==> config.mk <==
export PLATFORM = asap7
export DESIGN_NAME = alu_secuencial
export DESIGN_NICKNAME = d
export VERILOG_FILES = /design/src/rtl/alu_secuencial.sv
export SDC_FILE = /design/constraint.sdc
export NUM_CORES = 1
export LEC_CHECK = 0
export BUFFER_PORTS_ARGS = -buffer_cell BUFx2_ASAP7_75t_R
export CAP_MARGIN = 20
export CORE_ASPECT_RATIO = 1.4
export CORE_MARGIN = 1.5
export CORE_UTILIZATION = 50
export CORNER = TC
export DETAILED_ROUTE_END_ITERATION = 8
export MAX_ROUTING_LAYER = M5
export PLACE_DENSITY_LB_ADDON = 0.2
export SETUP_SLACK_MARGIN = 10.0
export SLEW_MARGIN = 20
export SYNTH_ARGS = -nofsm -noshare
export SYNTH_HDL_FRONTEND = slang
export SYNTH_SLANG_ARGS = --single-unit
export TNS_END_PERCENT = 10
==> constraint.sdc <==
# times in ps, capacitances in fF
create_clock -name CLK -period 500 [get_ports CLK]
set_clock_uncertainty 20 [all_clocks]
set_input_delay 25 -clock CLK [delete_from_list [all_inputs] [get_ports CLK]]
set_output_delay 25 -clock CLK [all_outputs]
set_load 1 [all_outputs]
==> src/rtl/alu_secuencial.sv <==
`default_nettype none
// ============================================================================
// Module      : alu_secuencial
// Description : Multi-cycle ALU. Captures operands on START, executes
//               single-cycle ops or an iterative shift-add multiply, then
//               publishes registered result and flags with a DONE pulse.
// Revision    : 1.0 - initial release
// ============================================================================
module alu_secuencial #(
    parameter int WIDTH = 8
) (
    input  logic             CLK,
    input  logic             RST_N,
    input  logic             START,
    input  logic [WIDTH-1:0] A,
    input  logic [WIDTH-1:0] B,
    input  logic [3:0]       SEL,
    output logic             BUSY,
    output logic             DONE,
    output logic [WIDTH-1:0] ALU_OUT,
    output logic             CARRY_OUT,
    output logic             OVERFLOW,
    output logic             ZERO,
    output logic             SIGNO,
    output logic             ERROR
);

    localparam int SHW = $clog2(WIDTH);
    localparam int CW  = $clog2(WIDTH + 1);
    localparam int MSB = WIDTH - 1;

    localparam logic [3:0] OP_ADD  = 4'b0000;
    localparam logic [3:0] OP_SUB  = 4'b0001;
    localparam logic [3:0] OP_AND  = 4'b0010;
    localparam logic [3:0] OP_OR   = 4'b0011;
    localparam logic [3:0] OP_XOR  = 4'b0100;
    localparam logic [3:0] OP_NAND = 4'b0101;
    localparam logic [3:0] OP_XNOR = 4'b0110;
    localparam logic [3:0] OP_NOR  = 4'b0111;
    localparam logic [3:0] OP_SHL  = 4'b1000;
    localparam logic [3:0] OP_SHR  = 4'b1001;
    localparam logic [3:0] OP_SAR  = 4'b1010;
    localparam logic [3:0] OP_MUL  = 4'b1011;

    typedef enum logic [1:0] {
        IDLE = 2'd0,
        EXEC = 2'd1,
        MUL  = 2'd2,
        FIN  = 2'd3
    } state_t;

    state_t state;
    state_t state_next;

    logic [WIDTH-1:0]   a_q;
    logic [WIDTH-1:0]   b_q;
    logic [3:0]         sel_q;
    logic [2*WIDTH-1:0] acc;
    logic [2*WIDTH-1:0] mcand;
    logic [WIDTH-1:0]   mplier;
    logic [CW-1:0]      iter;
    logic               mul_last;
    logic               mul_hi_nz;

    logic [WIDTH-1:0]   ex_out;
    logic               ex_carry;
    logic               ex_ovf;
    logic               ex_err;
    logic [SHW-1:0]     shamt;
    logic [WIDTH:0]     sum_ext;
    logic [WIDTH:0]     dif_ext;
    logic [WIDTH:0]     shl_ext;
    logic [WIDTH:0]     shr_ext;
    logic [WIDTH:0]     sar_ext;

    // After WIDTH iterations the MUL state spends one more cycle publishing.
    assign mul_last  = (iter == CW'(WIDTH));
    assign mul_hi_nz = |acc[2*WIDTH-1:WIDTH];

    // Single-cycle datapath; shifts carry one guard bit to expose the last bit out.
    always_comb begin
        shamt    = b_q[SHW-1:0];
        sum_ext  = {1'b0, a_q} + {1'b0, b_q};
        dif_ext  = {1'b0, a_q} - {1'b0, b_q};
        shl_ext  = {1'b0, a_q} << shamt;
        shr_ext  = {a_q, 1'b0} >> shamt;
        sar_ext  = $unsigned($signed({a_q, 1'b0}) >>> shamt);
        ex_out   = '0;
        ex_carry = 1'b0;
        ex_ovf   = 1'b0;
        ex_err   = 1'b0;
        case (sel_q)
            OP_ADD: begin
                ex_out   = sum_ext[WIDTH-1:0];
                ex_carry = sum_ext[WIDTH];
                ex_ovf   = (a_q[MSB] == b_q[MSB]) && (sum_ext[MSB] != a_q[MSB]);
            end
            OP_SUB: begin
                ex_out   = dif_ext[WIDTH-1:0];
                ex_carry = dif_ext[WIDTH];
                ex_ovf   = (a_q[MSB] != b_q[MSB]) && (dif_ext[MSB] != a_q[MSB]);
            end
            OP_AND:  ex_out = a_q & b_q;
            OP_OR:   ex_out = a_q | b_q;
            OP_XOR:  ex_out = a_q ^ b_q;
            OP_NAND: ex_out = ~(a_q & b_q);
            OP_XNOR: ex_out = ~(a_q ^ b_q);
            OP_NOR:  ex_out = ~(a_q | b_q);
            OP_SHL: begin
                ex_out   = shl_ext[WIDTH-1:0];
                ex_carry = shl_ext[WIDTH];
            end
            OP_SHR: begin
                ex_out   = shr_ext[WIDTH:1];
                ex_carry = shr_ext[0];
            end
            OP_SAR: begin
                ex_out   = sar_ext[WIDTH:1];
                ex_carry = sar_ext[0];
            end
            OP_MUL:  ex_out = '0;
            default: ex_err = 1'b1;
        endcase
    end

    always_comb begin
        state_next = state;
        BUSY       = 1'b1;
        DONE       = 1'b0;
        case (state)
            IDLE: begin
                BUSY = 1'b0;
                if (START) begin
                    state_next = (SEL == OP_MUL) ? MUL : EXEC;
                end
            end
            EXEC: state_next = FIN;
            MUL: begin
                if (mul_last) begin
                    state_next = FIN;
                end
            end
            FIN: begin
                DONE       = 1'b1;
                state_next = IDLE;
            end
            default: state_next = IDLE;
        endcase
    end

    always_ff @(posedge CLK) begin
        if (!RST_N) begin
            state     <= IDLE;
            a_q       <= '0;
            b_q       <= '0;
            sel_q     <= '0;
            acc       <= '0;
            mcand     <= '0;
            mplier    <= '0;
            iter      <= '0;
            ALU_OUT   <= '0;
            CARRY_OUT <= 1'b0;
            OVERFLOW  <= 1'b0;
            ZERO      <= 1'b0;
            SIGNO     <= 1'b0;
            ERROR     <= 1'b0;
        end else begin
            state <= state_next;
            case (state)
                IDLE: begin
                    if (START) begin
                        a_q    <= A;
                        b_q    <= B;
                        sel_q  <= SEL;
                        mcand  <= {{WIDTH{1'b0}}, A};
                        mplier <= B;
                        acc    <= '0;
                        iter   <= '0;
                    end
                end
                EXEC: begin
                    ALU_OUT   <= ex_out;
                    CARRY_OUT <= ex_carry;
                    OVERFLOW  <= ex_ovf;
                    ZERO      <= (ex_out == '0) && !ex_err;
                    SIGNO     <= ex_out[MSB];
                    ERROR     <= ex_err;
                end
                MUL: begin
                    if (!mul_last) begin
                        acc    <= acc + (mplier[0] ? mcand : '0);
                        mcand  <= {mcand[2*WIDTH-2:0], 1'b0};
                        mplier <= mplier >> 1;
                        iter   <= iter + CW'(1);
                    end else begin
                        ALU_OUT   <= acc[WIDTH-1:0];
                        CARRY_OUT <= mul_hi_nz;
                        OVERFLOW  <= mul_hi_nz;
                        ZERO      <= (acc[WIDTH-1:0] == '0);
                        SIGNO     <= acc[MSB];
                        ERROR     <= 1'b0;
                    end
                end
                default: ;
            endcase
        end
    end

endmodule
`default_nettype wire
==> results of run 1 <==
[metal layers]
layer / vias up / global-route usage / wire, um
M2: 4495 / 0.1852 / 788
M3: 413 / 0.2425 / 1422
M1: 3098 / - / -
M4: 56 / 0.01330 / 150
M7: - / - / 0
M5: 0 / 0.02693 / 78
M6: 0 / - / 0
[timing repair]
action	in CTS	in global routing
hold buffers	42	5
setup buffers	5	0
gates resized for setup	1	0
gates cloned	1	0
hold endpoints to repair	40	5
pin swaps	3	0
endpoints found under the setup margin	1	1
[layout by cell type, fill, tap and decap left out, types with 19 or more instances in the layout]
master and n:
AND2x2 37, OA21x2 57, BUFx2 84, NOR2x1 62, NAND2x1 62, AND3x1 28, MAJx2 19, DFFHQNx1 78
INVx1 58, XNOR2x2 20, BUFx3 39, AO21x1 53, OA211x2 79, OR2x2 45, OR3x1 35
[stage by stage]
stage,util,TNS [ps],setup slack [ps],instances
after global routing,0.5690,-1.888,-1.888,1028
after global placement,0.5343,0,7.396,959
after detailed placement,0.5343,-1.661,-1.661,959
after floorplan,-,0,2.176,837
final,0.5690,0,7.965,1028
after CTS,0.5671,0,11.07,1023
[power groups by stage]
stage / combinational (uW) / clock [uW] / sequential (uW)
6_report: 331 / 162 / 243
5_1_grt: 343 / 167 / 244
4_1_cts: 329 / 162 / 242
3_5_place_dp: 320 / 0 / 250
3_3_place_gp: 317 / 0 / 250
2_1_floorplan: 286 / 0 / 237
[worst reg2reg max path: cells and delay by family (launching register included)]
| family | cells | stage delay, ps |
|---|---|---|
| AOI/OAI and AO/OA | 9 | 260 |
| buffers and inverters | 1 | 11 |
| DFF | 1 | 67 |
| adders and majority gates | 1 | 21 |
| and+or+nand+nor | 3 | 100 |
[registers in the layout, summed over array words and instances, names as in the netlist]
name / flops
ERROR: 1
ZERO: 1
ALU_OUT: 8
CARRY_OUT: 1
OVERFLOW: 1
a_q: 8
iter: 4
mplier: 8
sel_q: 4
acc: 16
state: 2
b_q: 8
mcand: 16
[worst min-delay path by stage]
| stage | depth (start not counted) | endpoint | slack, ps |
|---|---|---|---|
| floorplan | 1 | sel_q[0] | 24 |
| global placement | 1 | ALU_OUT[5] | 39 |
| detailed placement | 1 | ALU_OUT[6] | 39 |
| CTS | 4 | mcand[0] | 0.2 |
| global route | 4 | sel_q[1] | 0.8 |
| finish | 4 | b_q[3] | 3 |
[final cells by class]
class	instances	area [sq um]	area share
clock inverter	3	0.5103	0.004681
tap	120	3.499	0.03210
sequential	78	22.74	0.2086
multi-input combinational	629	67.56	0.6198
inverter	59	2.595	0.02381
timing repair buffer	126	9.987	0.09161
clock buffer	13	2.114	0.01939
[kinds of logic after synthesis]
logic type	count (synthesis)	synth area share
and+or+nand+nor	302	0.2774
xor gates and xnor gates	28	0.04574
DFF	78	0.2317
AOI/OAI and AO/OA	274	0.3270
adders and majority gates	25	0.03787
buffers and inverters	130	0.08020
==> impl_results.md, run 1 <==
- Hold WS: 3.373 ps
- Max Clk Rate: 2032 MHz
- Port Buffers: 37
- Bufs on Longest Clock Path: 2
- Max Cap Viol: 0
- I/O pin count: 38
- Crit. Startpoint: acc[0]
- Die Span Y: 19.58 um
- Hold path startpoint: B[3]
- Critical path capture point type: flip-flop
- Synth Flop Type: DFFHQNx1
- Wirelength per Cell: 2.373 um
- Post-synth top area cell: DFFHQNx1
- Crit path max-delay family: compound AO/OA/AOI/OAI gates
- Cell area power density: 6748 nW/um^2
- Initial DRC Count: 203
- Lkg Pwr: 0.1016 uW
- Sequential share of power: 0.330
- Residual DRC count: 0
- Seq cells post-synth: 78
- Synth area leaders: DFFHQNx1 (23%), OA211x2 (9.4%), OA21x2 (5.9%)
- Clock latency on the worst-skew pair: 66 ps
- Dpl hpwl: 1837 um
- Setup-failing EPs final: 0
- Post-Syn Instances: 837
- Largest net degree at the start of global routing: 65
- Synthesized area: 98.17 sq um
- Post-synth top cells: OA211x2 (79), DFFHQNx1 (78), BUFx2 (67)
- Clk network pwr share: 0.220
- Tmin final: 492.0 ps
- GRT Total Usage: 0.1280
- Peak VDD IR: 2.451 mV
- R2R Path End: acc[12]
- CTS root buf: BUFx4
- Max incr delay on CP: 67 ps
- Share of total power consumed by net switching: 0.3687
- Clock Pin Slew Worst Setup and Hold Paths: 29 ps
- Synth unique cells: 43
- Clock sink count: 78
- Crit-path cells: OR3x2 > OA21x2 > OA21x2 > INVx2 > FAx1 > OA22x2 > AO221x1 > OA211x2 > AO211x2 > AO21x1 > AO22x2 > NAND3x1 > AND5x1 > AO221x1
- Post-DP Area: 102.4 sq um
- Vias in the first global route: 7556
- Reg2Reg Setup Slack: 8 ps
- Count of buffer and inverter cells on the critical path: 1
- # nets final: 932
- Syn Nets: 866
- Status: finished clean
- RR Startpoint: acc[0]
- Setup CP Type: flip-flop to flip-flop
- Combinational share of power: 0.450
- Yosys warning total: 1
- CTS buffer count: 9
- Mean post-synth cell area: 0.1173 sq um
- Worst-path fanout max: 4
- Slowest CP cell: DFFHQNx1
- CP Capture Point: acc[12]
- Tightest Hold Check Type: input port to flip-flop
- Vias per Instance: 7.842
- # rows: 60
- Starting Density: 0.5124
- Final RePlAce weighted congestion: 0.6138
- DIE AREA: 290.6 sq um
- Antenna-violating nets left: 0
- RSZ-0062 raised after global routing: true
- CP Data Arrival Time: 524 ps
- Fin. Hold Viols: 0
- Fin. max-slew vios: 0
- Diode count: 0
- CTS H-tree lvls: 3
- Crit. path cell count: 14
- Routed WL: 2439 um
- Die X: 14.84 um
- Post-synth ARST share: 0
- Layout cell share with drive strength beyond 1: 0.4703
- Critical Path RT: 532 ps
- Share of the synthesized area in the top cell type: 0.2317
- First-pass GRT wire length: 3759 um
- Fillers: 1047
- Post-route cell area: 109.0 sq um
- Actual slew at the worst max-slew pin: 164.3 ps
- Startpoint Class: flip-flop
- Internal cell power: 464.3 uW
- Via Count: 8062
- Worst R2R Path Depth: 14
- Most common cell in the netlist: OA211x2
- CTS tree: done
- Total power: 735.7 uW
- Layout area overhead: 11.05%
- Core Area: 191.6 sq um
- Final period utilization: 0.9841
- First-pass iteration count of the detailed router: 4
- Max transition margin: 0.4866
- GR Overflow Total: 0
- Post-synthesis sequential area ratio: 0.2317
- P_sw: 271.3 uW
Power figures use the tool's default switching activity.
==> run 2, diff against run 1 <==
--- a/config.mk
+++ b/config.mk
@@ -11,7 +11,9 @@
 export CORE_MARGIN = 1.5
 export CORE_UTILIZATION = 50
 export CORNER = TC
+export CTS_BUF_LIST = BUFx4_ASAP7_75t_R BUFx8_ASAP7_75t_R
 export DETAILED_ROUTE_END_ITERATION = 8
+export GPL_ROUTABILITY_DRIVEN = 0
 export MAX_ROUTING_LAYER = M5
 export PLACE_DENSITY_LB_ADDON = 0.2
 export SETUP_SLACK_MARGIN = 10.0
==> run 2 against run 1 <==
Against the previous run: global-route usage barely moved; worst hold slack got worse by 0.96 ps; combinational power barely moved; wire length rose by 0.37%; clock power fell by 27%; critical path depth did not move; first-iteration DRC count fell by 4.9%; utilization fell by 0.44 points; critical path type unchanged; highest routed layer unchanged.
==> impl_results.md, run 2 (synthesis results as in run 1) <==
- Total power: 693.3 uW
- CTS tree: done
- M2 Wirelength: 789 um
- Peak VDD IR: 1.613 mV
- Worst R2R Path Depth: 14
- Setup-failing EPs final: 0
- Worst hold stages: 4
- Die X: 14.84 um
- GRT Total Usage: 0.1279
- Tmin final: 492.9 ps
- Layout area overhead: 10.19%
- Fin. Hold Viols: 0
- Max transition margin: 0.4906
- Die Span Y: 19.58 um
- I/O pin count: 38
- Vias in the first global route: 7538
- GR Overflow Total: 0
- Residual DRC count: 0
- # rows: 60
- Port Buffers: 37
- Cell area power density: 6410 nW/um^2
- Post-route cell area: 108.2 sq um
- # nets final: 931
- Via Count: 8084
- Tightest Hold Check Type: input port to flip-flop
- RSZ-0062 raised after global routing: true
- CTS root buf: BUFx4
- Pre-CTS setup slack: -1.661 ps
- Routed wl M4: 149 um
- Max Cap Viol: 0
- Highest-count cells in the layout ignoring fill and taps: BUFx2 (82), OA211x2 (79), DFFHQNx1 (78), NOR2x1 (62), NAND2x1 (62)
- Largest net degree at the start of global routing: 65
- Routed wl M3: 1427 um
- Setup CP Type: flip-flop to flip-flop
- Final WS setup: 7.113 ps
- Initial DRC Count: 193
- Clock latency on the worst-skew pair: 66 ps
- P_sw: 271.6 uW
- Final period utilization: 0.9858
- Lkg Pwr: 0.1003 uW
- Startpoint Class: flip-flop
- DIE AREA: 290.6 sq um
- CTS H-tree lvls: 3
- CTS buffer count: 9
- Starting Density: 0.5124
- CP Data Arrival Time: 525 ps
- Vias per Instance: 7.871
- Post-DP Area: 102.4 sq um
- Core Util, Final: 0.5646
- Clock Pin Slew Worst Setup and Hold Paths: 28 ps
- First-pass iteration count of the detailed router: 4
- Combinational share of power: 0.478
- Most common cell after layout, fill and taps aside: BUFx2
- Worst-path fanout max: 4
- Clk network pwr share: 0.172
- Core Area: 191.6 sq um
- Status: finished clean
- Layout cell share with drive strength beyond 1: 0.4697
- Sequential share of power: 0.350
- Wirelength per Cell: 2.384 um
- First-pass GRT wire length: 3755 um
- Total Neg Setup Slack: 0 ps
- Internal cell power: 421.7 uW
- Antenna-violating nets left: 0
- Diode count: 0
- Fillers: 1055
- Critical Path RT: 532 ps
- Max Clk Rate: 2029 MHz
- Fin. max-slew vios: 0
- Clock sink count: 78
- Biggest regs: acc (16), mcand (16)
- Share of total power consumed by net switching: 0.3917
- Dpl hpwl: 1837 um
- Actual slew at the worst max-slew pin: 163.0 ps
- Critical path capture point type: flip-flop
- Routed WL: 2448 um
- Bufs on Longest Clock Path: 2
[run 2: cell types whose count changed in the layout (fill, tap and decap cells not counted)]
| cell | change |
|---|---|
| INVx4 | +2 |
| BUFx4f | -1 |
| BUFx24 | -2 |
| INVx2 | +1 |
| BUFx3 | +1 |
| BUFx10 | -1 |
| BUFx2 | -2 |
| BUFx8 | +1 |
[run 2: power by group through the flow]
stage | sequential, uW | combinational, uW | clock [uW]
after global routing | 244 | 343 | 124
final | 243 | 332 | 119
after detailed placement | 250 | 320 | 0
after CTS | 242 | 329 | 120
after global placement | 250 | 317 | 0
after floorplan | 237 | 286 | 0
[run 2: cell type report]
type / count / area (sq um) / share of cell area
Sequential cell: 78 / 22.74 / 0.2103
Inverter: 59 / 2.595 / 0.02399
Clock buffer: 10 / 1.094 / 0.01011
Tap cell: 120 / 3.499 / 0.03235
Multi-Input combinational cell: 629 / 67.56 / 0.6246
Timing Repair Buffer: 125 / 9.929 / 0.09179
Clock inverter: 6 / 0.7436 / 0.006874
[run 2: worst max-delay path, cell delays in order (launching register included)]
cell,delay (ps)
DFFHQNx1,66
OR3x2,42
OA21x2,25
OA21x2,28
INVx2,11
FAx1,21
OA22x2,32
AO221x1,35
OA211x2,40
AO211x2,28
AO21x1,22
AO22x2,28
NAND3x1,17
AND5x1,41
AO221x1,22
[run 2: per-stage QoR]
step           hold WS, ps  std cells
2_1_floorplan        24.40        837
3_3_place_gp         39.01        959
3_5_place_dp         38.84        959
4_1_cts             0.1747       1023
5_1_grt             0.1250       1027
6_report             2.417       1027
[run 2: timing repair]
action	in CTS	in global routing
endpoints found under the hold margin	40	3
pin swaps	3	1
setup endpoints to repair	1	1
resized for setup	1	0
cloned	1	0
setup buffers	5	1
hold buffers	42	3
[run 2: path summary, 6_finish.rpt]
kind / start / end / slack [ps]
setup reg to reg: acc[0] / acc[12] / 7
hold reg to reg: ALU_OUT[6] / ALU_OUT[6] / 39
setup / recovery: acc[0] / acc[12] / 7
hold / removal: START / state[1] / 2
[run 2: routing by layer]
| layer | vias up | share of wire | track usage |
|---|---|---|---|
| M4 | 60 | 0.061 | 0.01344 |
| M7 | - | 0 | - |
| M6 | 0 | 0 | - |
| M3 | 430 | 0.58 | 0.2423 |
| M2 | 4498 | 0.32 | 0.1850 |
| M5 | 0 | 0.033 | 0.02652 |
| M1 | 3096 | - | - |
==> run 3, diff against run 2 <==
--- a/config.mk
+++ b/config.mk
@@ -5,6 +5,7 @@
 export SDC_FILE = /design/constraint.sdc
 export NUM_CORES = 1
 export LEC_CHECK = 0
+export ABC_AREA = 1
 export BUFFER_PORTS_ARGS = -buffer_cell BUFx2_ASAP7_75t_R
 export CAP_MARGIN = 20
 export CORE_ASPECT_RATIO = 1.4
@@ -16,6 +17,7 @@
 export GPL_ROUTABILITY_DRIVEN = 0
 export MAX_ROUTING_LAYER = M5
 export PLACE_DENSITY_LB_ADDON = 0.2
+export REMOVE_ABC_BUFFERS = 1
 export SETUP_SLACK_MARGIN = 10.0
 export SLEW_MARGIN = 20
 export SYNTH_ARGS = -nofsm -noshare
==> run 3 against run 2 <==
Against the previous run: sequential power is 4% lower; synthesized cell count increased by 6.7%; clock power shrank 10%; critical endpoint is now OVERFLOW; total power down 8.5%; wire length fell by 3.6%; highest routed layer unchanged; global-route usage decreased by 0.22 points; largest cell class unchanged; critical path depth fell by 2; design area increased by 0.89%; sequential cell count did not move.
==> impl_results.md, run 3 <==
- Critical path capture point type: flip-flop
- Yosys warning total: 1
- Critical Path RT: 532 ps
- Clock Pin Slew Worst Setup and Hold Paths: 28 ps
- Biggest regs: acc (16), mcand (16)
- Lkg Pwr: 0.09771 uW
- Max Cap Viol: 0
- Actual slew at the worst max-slew pin: 201.1 ps
- Diode count: 0
- Worst-path fanout max: 4
- Routed WL: 2360 um
- Sequential share of power: 0.368
- Worst R2R Path Depth: 12
- Largest net degree at the start of global routing: 55
- Post-synthesis sequential area ratio: 0.2277
- Die Span Y: 19.72 um
- Max transition margin: 0.3715
- Final period utilization: 0.9051
- Synth area leaders: DFFHQNx1 (23%), NOR2x1 (8.8%), NAND2x1 (8.4%)
- Tightest Hold Check Type: input port to flip-flop
- Post-synth top area cell: DFFHQNx1
- CTS Hold Buffers Added: 54
- CP Capture Point: OVERFLOW
- Post-Syn Instances: 893
- Via Count: 7838
- Status: finished clean
- Dpl hpwl: 1850 um
- Core Area: 195.7 sq um
- Fin. Hold Viols: 0
- Hold WS: 1.416 ps
- GR Overflow Total: 0
- Post-placement cell count: 1026
- Finished Layout Cells: 1097
- Reg2Reg Setup Slack: 47 ps
- Clock sink count: 78
- GRT Total Usage: 0.1257
- CP Data Arrival Time: 484 ps
- Starting Density: 0.5104
- RSZ-0062 raised after global routing: false
- Tmin final: 452.6 ps
- Antenna-violating nets left: 0
- Seq cells post-synth: 78
- Fin. max-slew vios: 0
- I/O pin count: 38
- DIE AREA: 294.7 sq um
- Peak VDD IR: 1.636 mV
- Port Buffers: 37
- Combinational share of power: 0.463
- Synth unique cells: 41
- P_sw: 268.2 uW
- CTS tree: done
- Setup-failing EPs final: 0
- # rows: 61
- Register area: 22.74 sq um
- Vias per Instance: 7.145
- R2R Path End: OVERFLOW
- Share of total power consumed by net switching: 0.4227
- Multi-input gate area: 67.35 sq um
- Setup CP Type: flip-flop to flip-flop
- Synthesized area: 99.87 sq um
- First-pass iteration count of the detailed router: 3
- Setup Fix Bufs, Post-CTS: 0
- Crit. Startpoint: a_q[0]
- Bufs on Longest Clock Path: 2
- Internal cell power: 366.1 uW
- Synth Flop Type: DFFHQNx1
- Max Clk Rate: 2210 MHz
- Die X: 14.94 um
- Clk network pwr share: 0.169
- Resized Gates After CTS: 0
- Most common cell in the netlist: INVx1
- Initial DRC Count: 147
- # nets final: 1000
- Layout cell share with drive strength beyond 1: 0.3200
- Mean post-synth cell area: 0.1118 sq um
- CTS H-tree lvls: 3
- Most common cell after layout, fill and taps aside: INVx1
- First-pass GRT wire length: 3652 um
- Vias in the first global route: 7166
- Cell area power density: 5813 nW/um^2
- Startpoint Class: flip-flop
- Residual DRC count: 0
- CTS buffer count: 9
- Clock latency on the worst-skew pair: 65 ps
- CTS root buf: BUFx4
- Post-synth ARST share: 0
- Post-synth top cells: INVx1 (111), NOR2x1 (100), NAND2x1 (96)
- Highest-count cells in the layout ignoring fill and taps: INVx1 (111), NOR2x1 (100), NAND2x1 (96), BUFx2 (93), DFFHQNx1 (78)
- Wirelength per Cell: 2.151 um
- Fillers: 1152
- RR Startpoint: a_q[0]
- Share of the synthesized area in the top cell type: 0.2277
- Layout area overhead: 9.270%
[run 3: cell types whose count changed after synthesis, moves of 38 or more]
cell,previous run,this run
BUFx2,67,27
INVx1,59,111
NOR2x1,62,100
OA211x2,79,20
OR2x2,45,6
[run 3: worst min path at each step]
stage / from / to / slack (ps) / cells past startpoint
floorplan: RST_N / ALU_OUT[5] / 8 / 1
global placement: SEL[1] / sel_q[1] / 34 / 2
detailed placement: SEL[3] / sel_q[3] / 34 / 2
CTS: A[2] / a_q[2] / 0.02 / 4
global route: B[6] / b_q[6] / 0.06 / 4
finish: A[2] / a_q[2] / 1 / 4
[run 3: cell families after synthesis]
logic type / count (synthesis) / synth area share
simple gates: 349 / 0.3345
compound gates: 279 / 0.3086
buf+inv: 169 / 0.09796
flops: 78 / 0.2277
xor+xnor: 11 / 0.01766
fa+ha+maj: 7 / 0.01358
[run 3: power by group through the flow]
| stage | clock (uW) | combinational (uW) | sequential, uW |
|---|---|---|---|
| finish | 107 | 294 | 234 |
| CTS | 106 | 293 | 234 |
| global route | 111 | 307 | 235 |
| global placement | 0 | 283 | 242 |
| detailed placement | 0 | 283 | 242 |
| floorplan | 0 | 225 | 245 |
[run 3: metrics by stage]
stage / utilization / setup TNS [ps] / instance area (sq um) / power (uW) / setup slack, ps
floorplan: - / -83.40 / 95.92 / 470.2 / -45.70
global placement: 0.5298 / 0 / 103.7 / 524.8 / 56.37
detailed placement: 0.5298 / 0 / 103.7 / 524.7 / 51.94
CTS: 0.5570 / 0 / 109.0 / 632.6 / 51.15
global route: 0.5578 / 0 / 109.1 / 653.7 / 32.58
finish: 0.5578 / 0 / 109.1 / 634.4 / 47.45
[run 3: area by class of cell]
cell class | count | area share
multi-input combinational | 646 | 0.6171
sequential | 78 | 0.2084
timing repair buffer | 110 | 0.07575
inverter | 126 | 0.05344
tap | 122 | 0.03260
clock buffer | 9 | 0.008417
clock inverter | 6 | 0.004275
[run 3: layer usage]
metal  vias up  GRT usage  wire length (um)
M1        3101          -                 -
M2        4324     0.1864               828
M3         348     0.2361              1332
M4          65    0.01150               123
M5           0    0.02503                76
M6           0          -                 0
M7           -          -                 0
[run 3: worst max-delay path: stages (launching register included)]
cell and delay, ps:
DFFHQNx1 75, INVx1 33, NOR2x1 25, FAx1 43
INVx1 28, FAx1 37, INVx1 29, OR3x1 37
AND2x2 24, XOR2x2 33, AND3x1 26, OAI21x1 11
AOI21x1 17
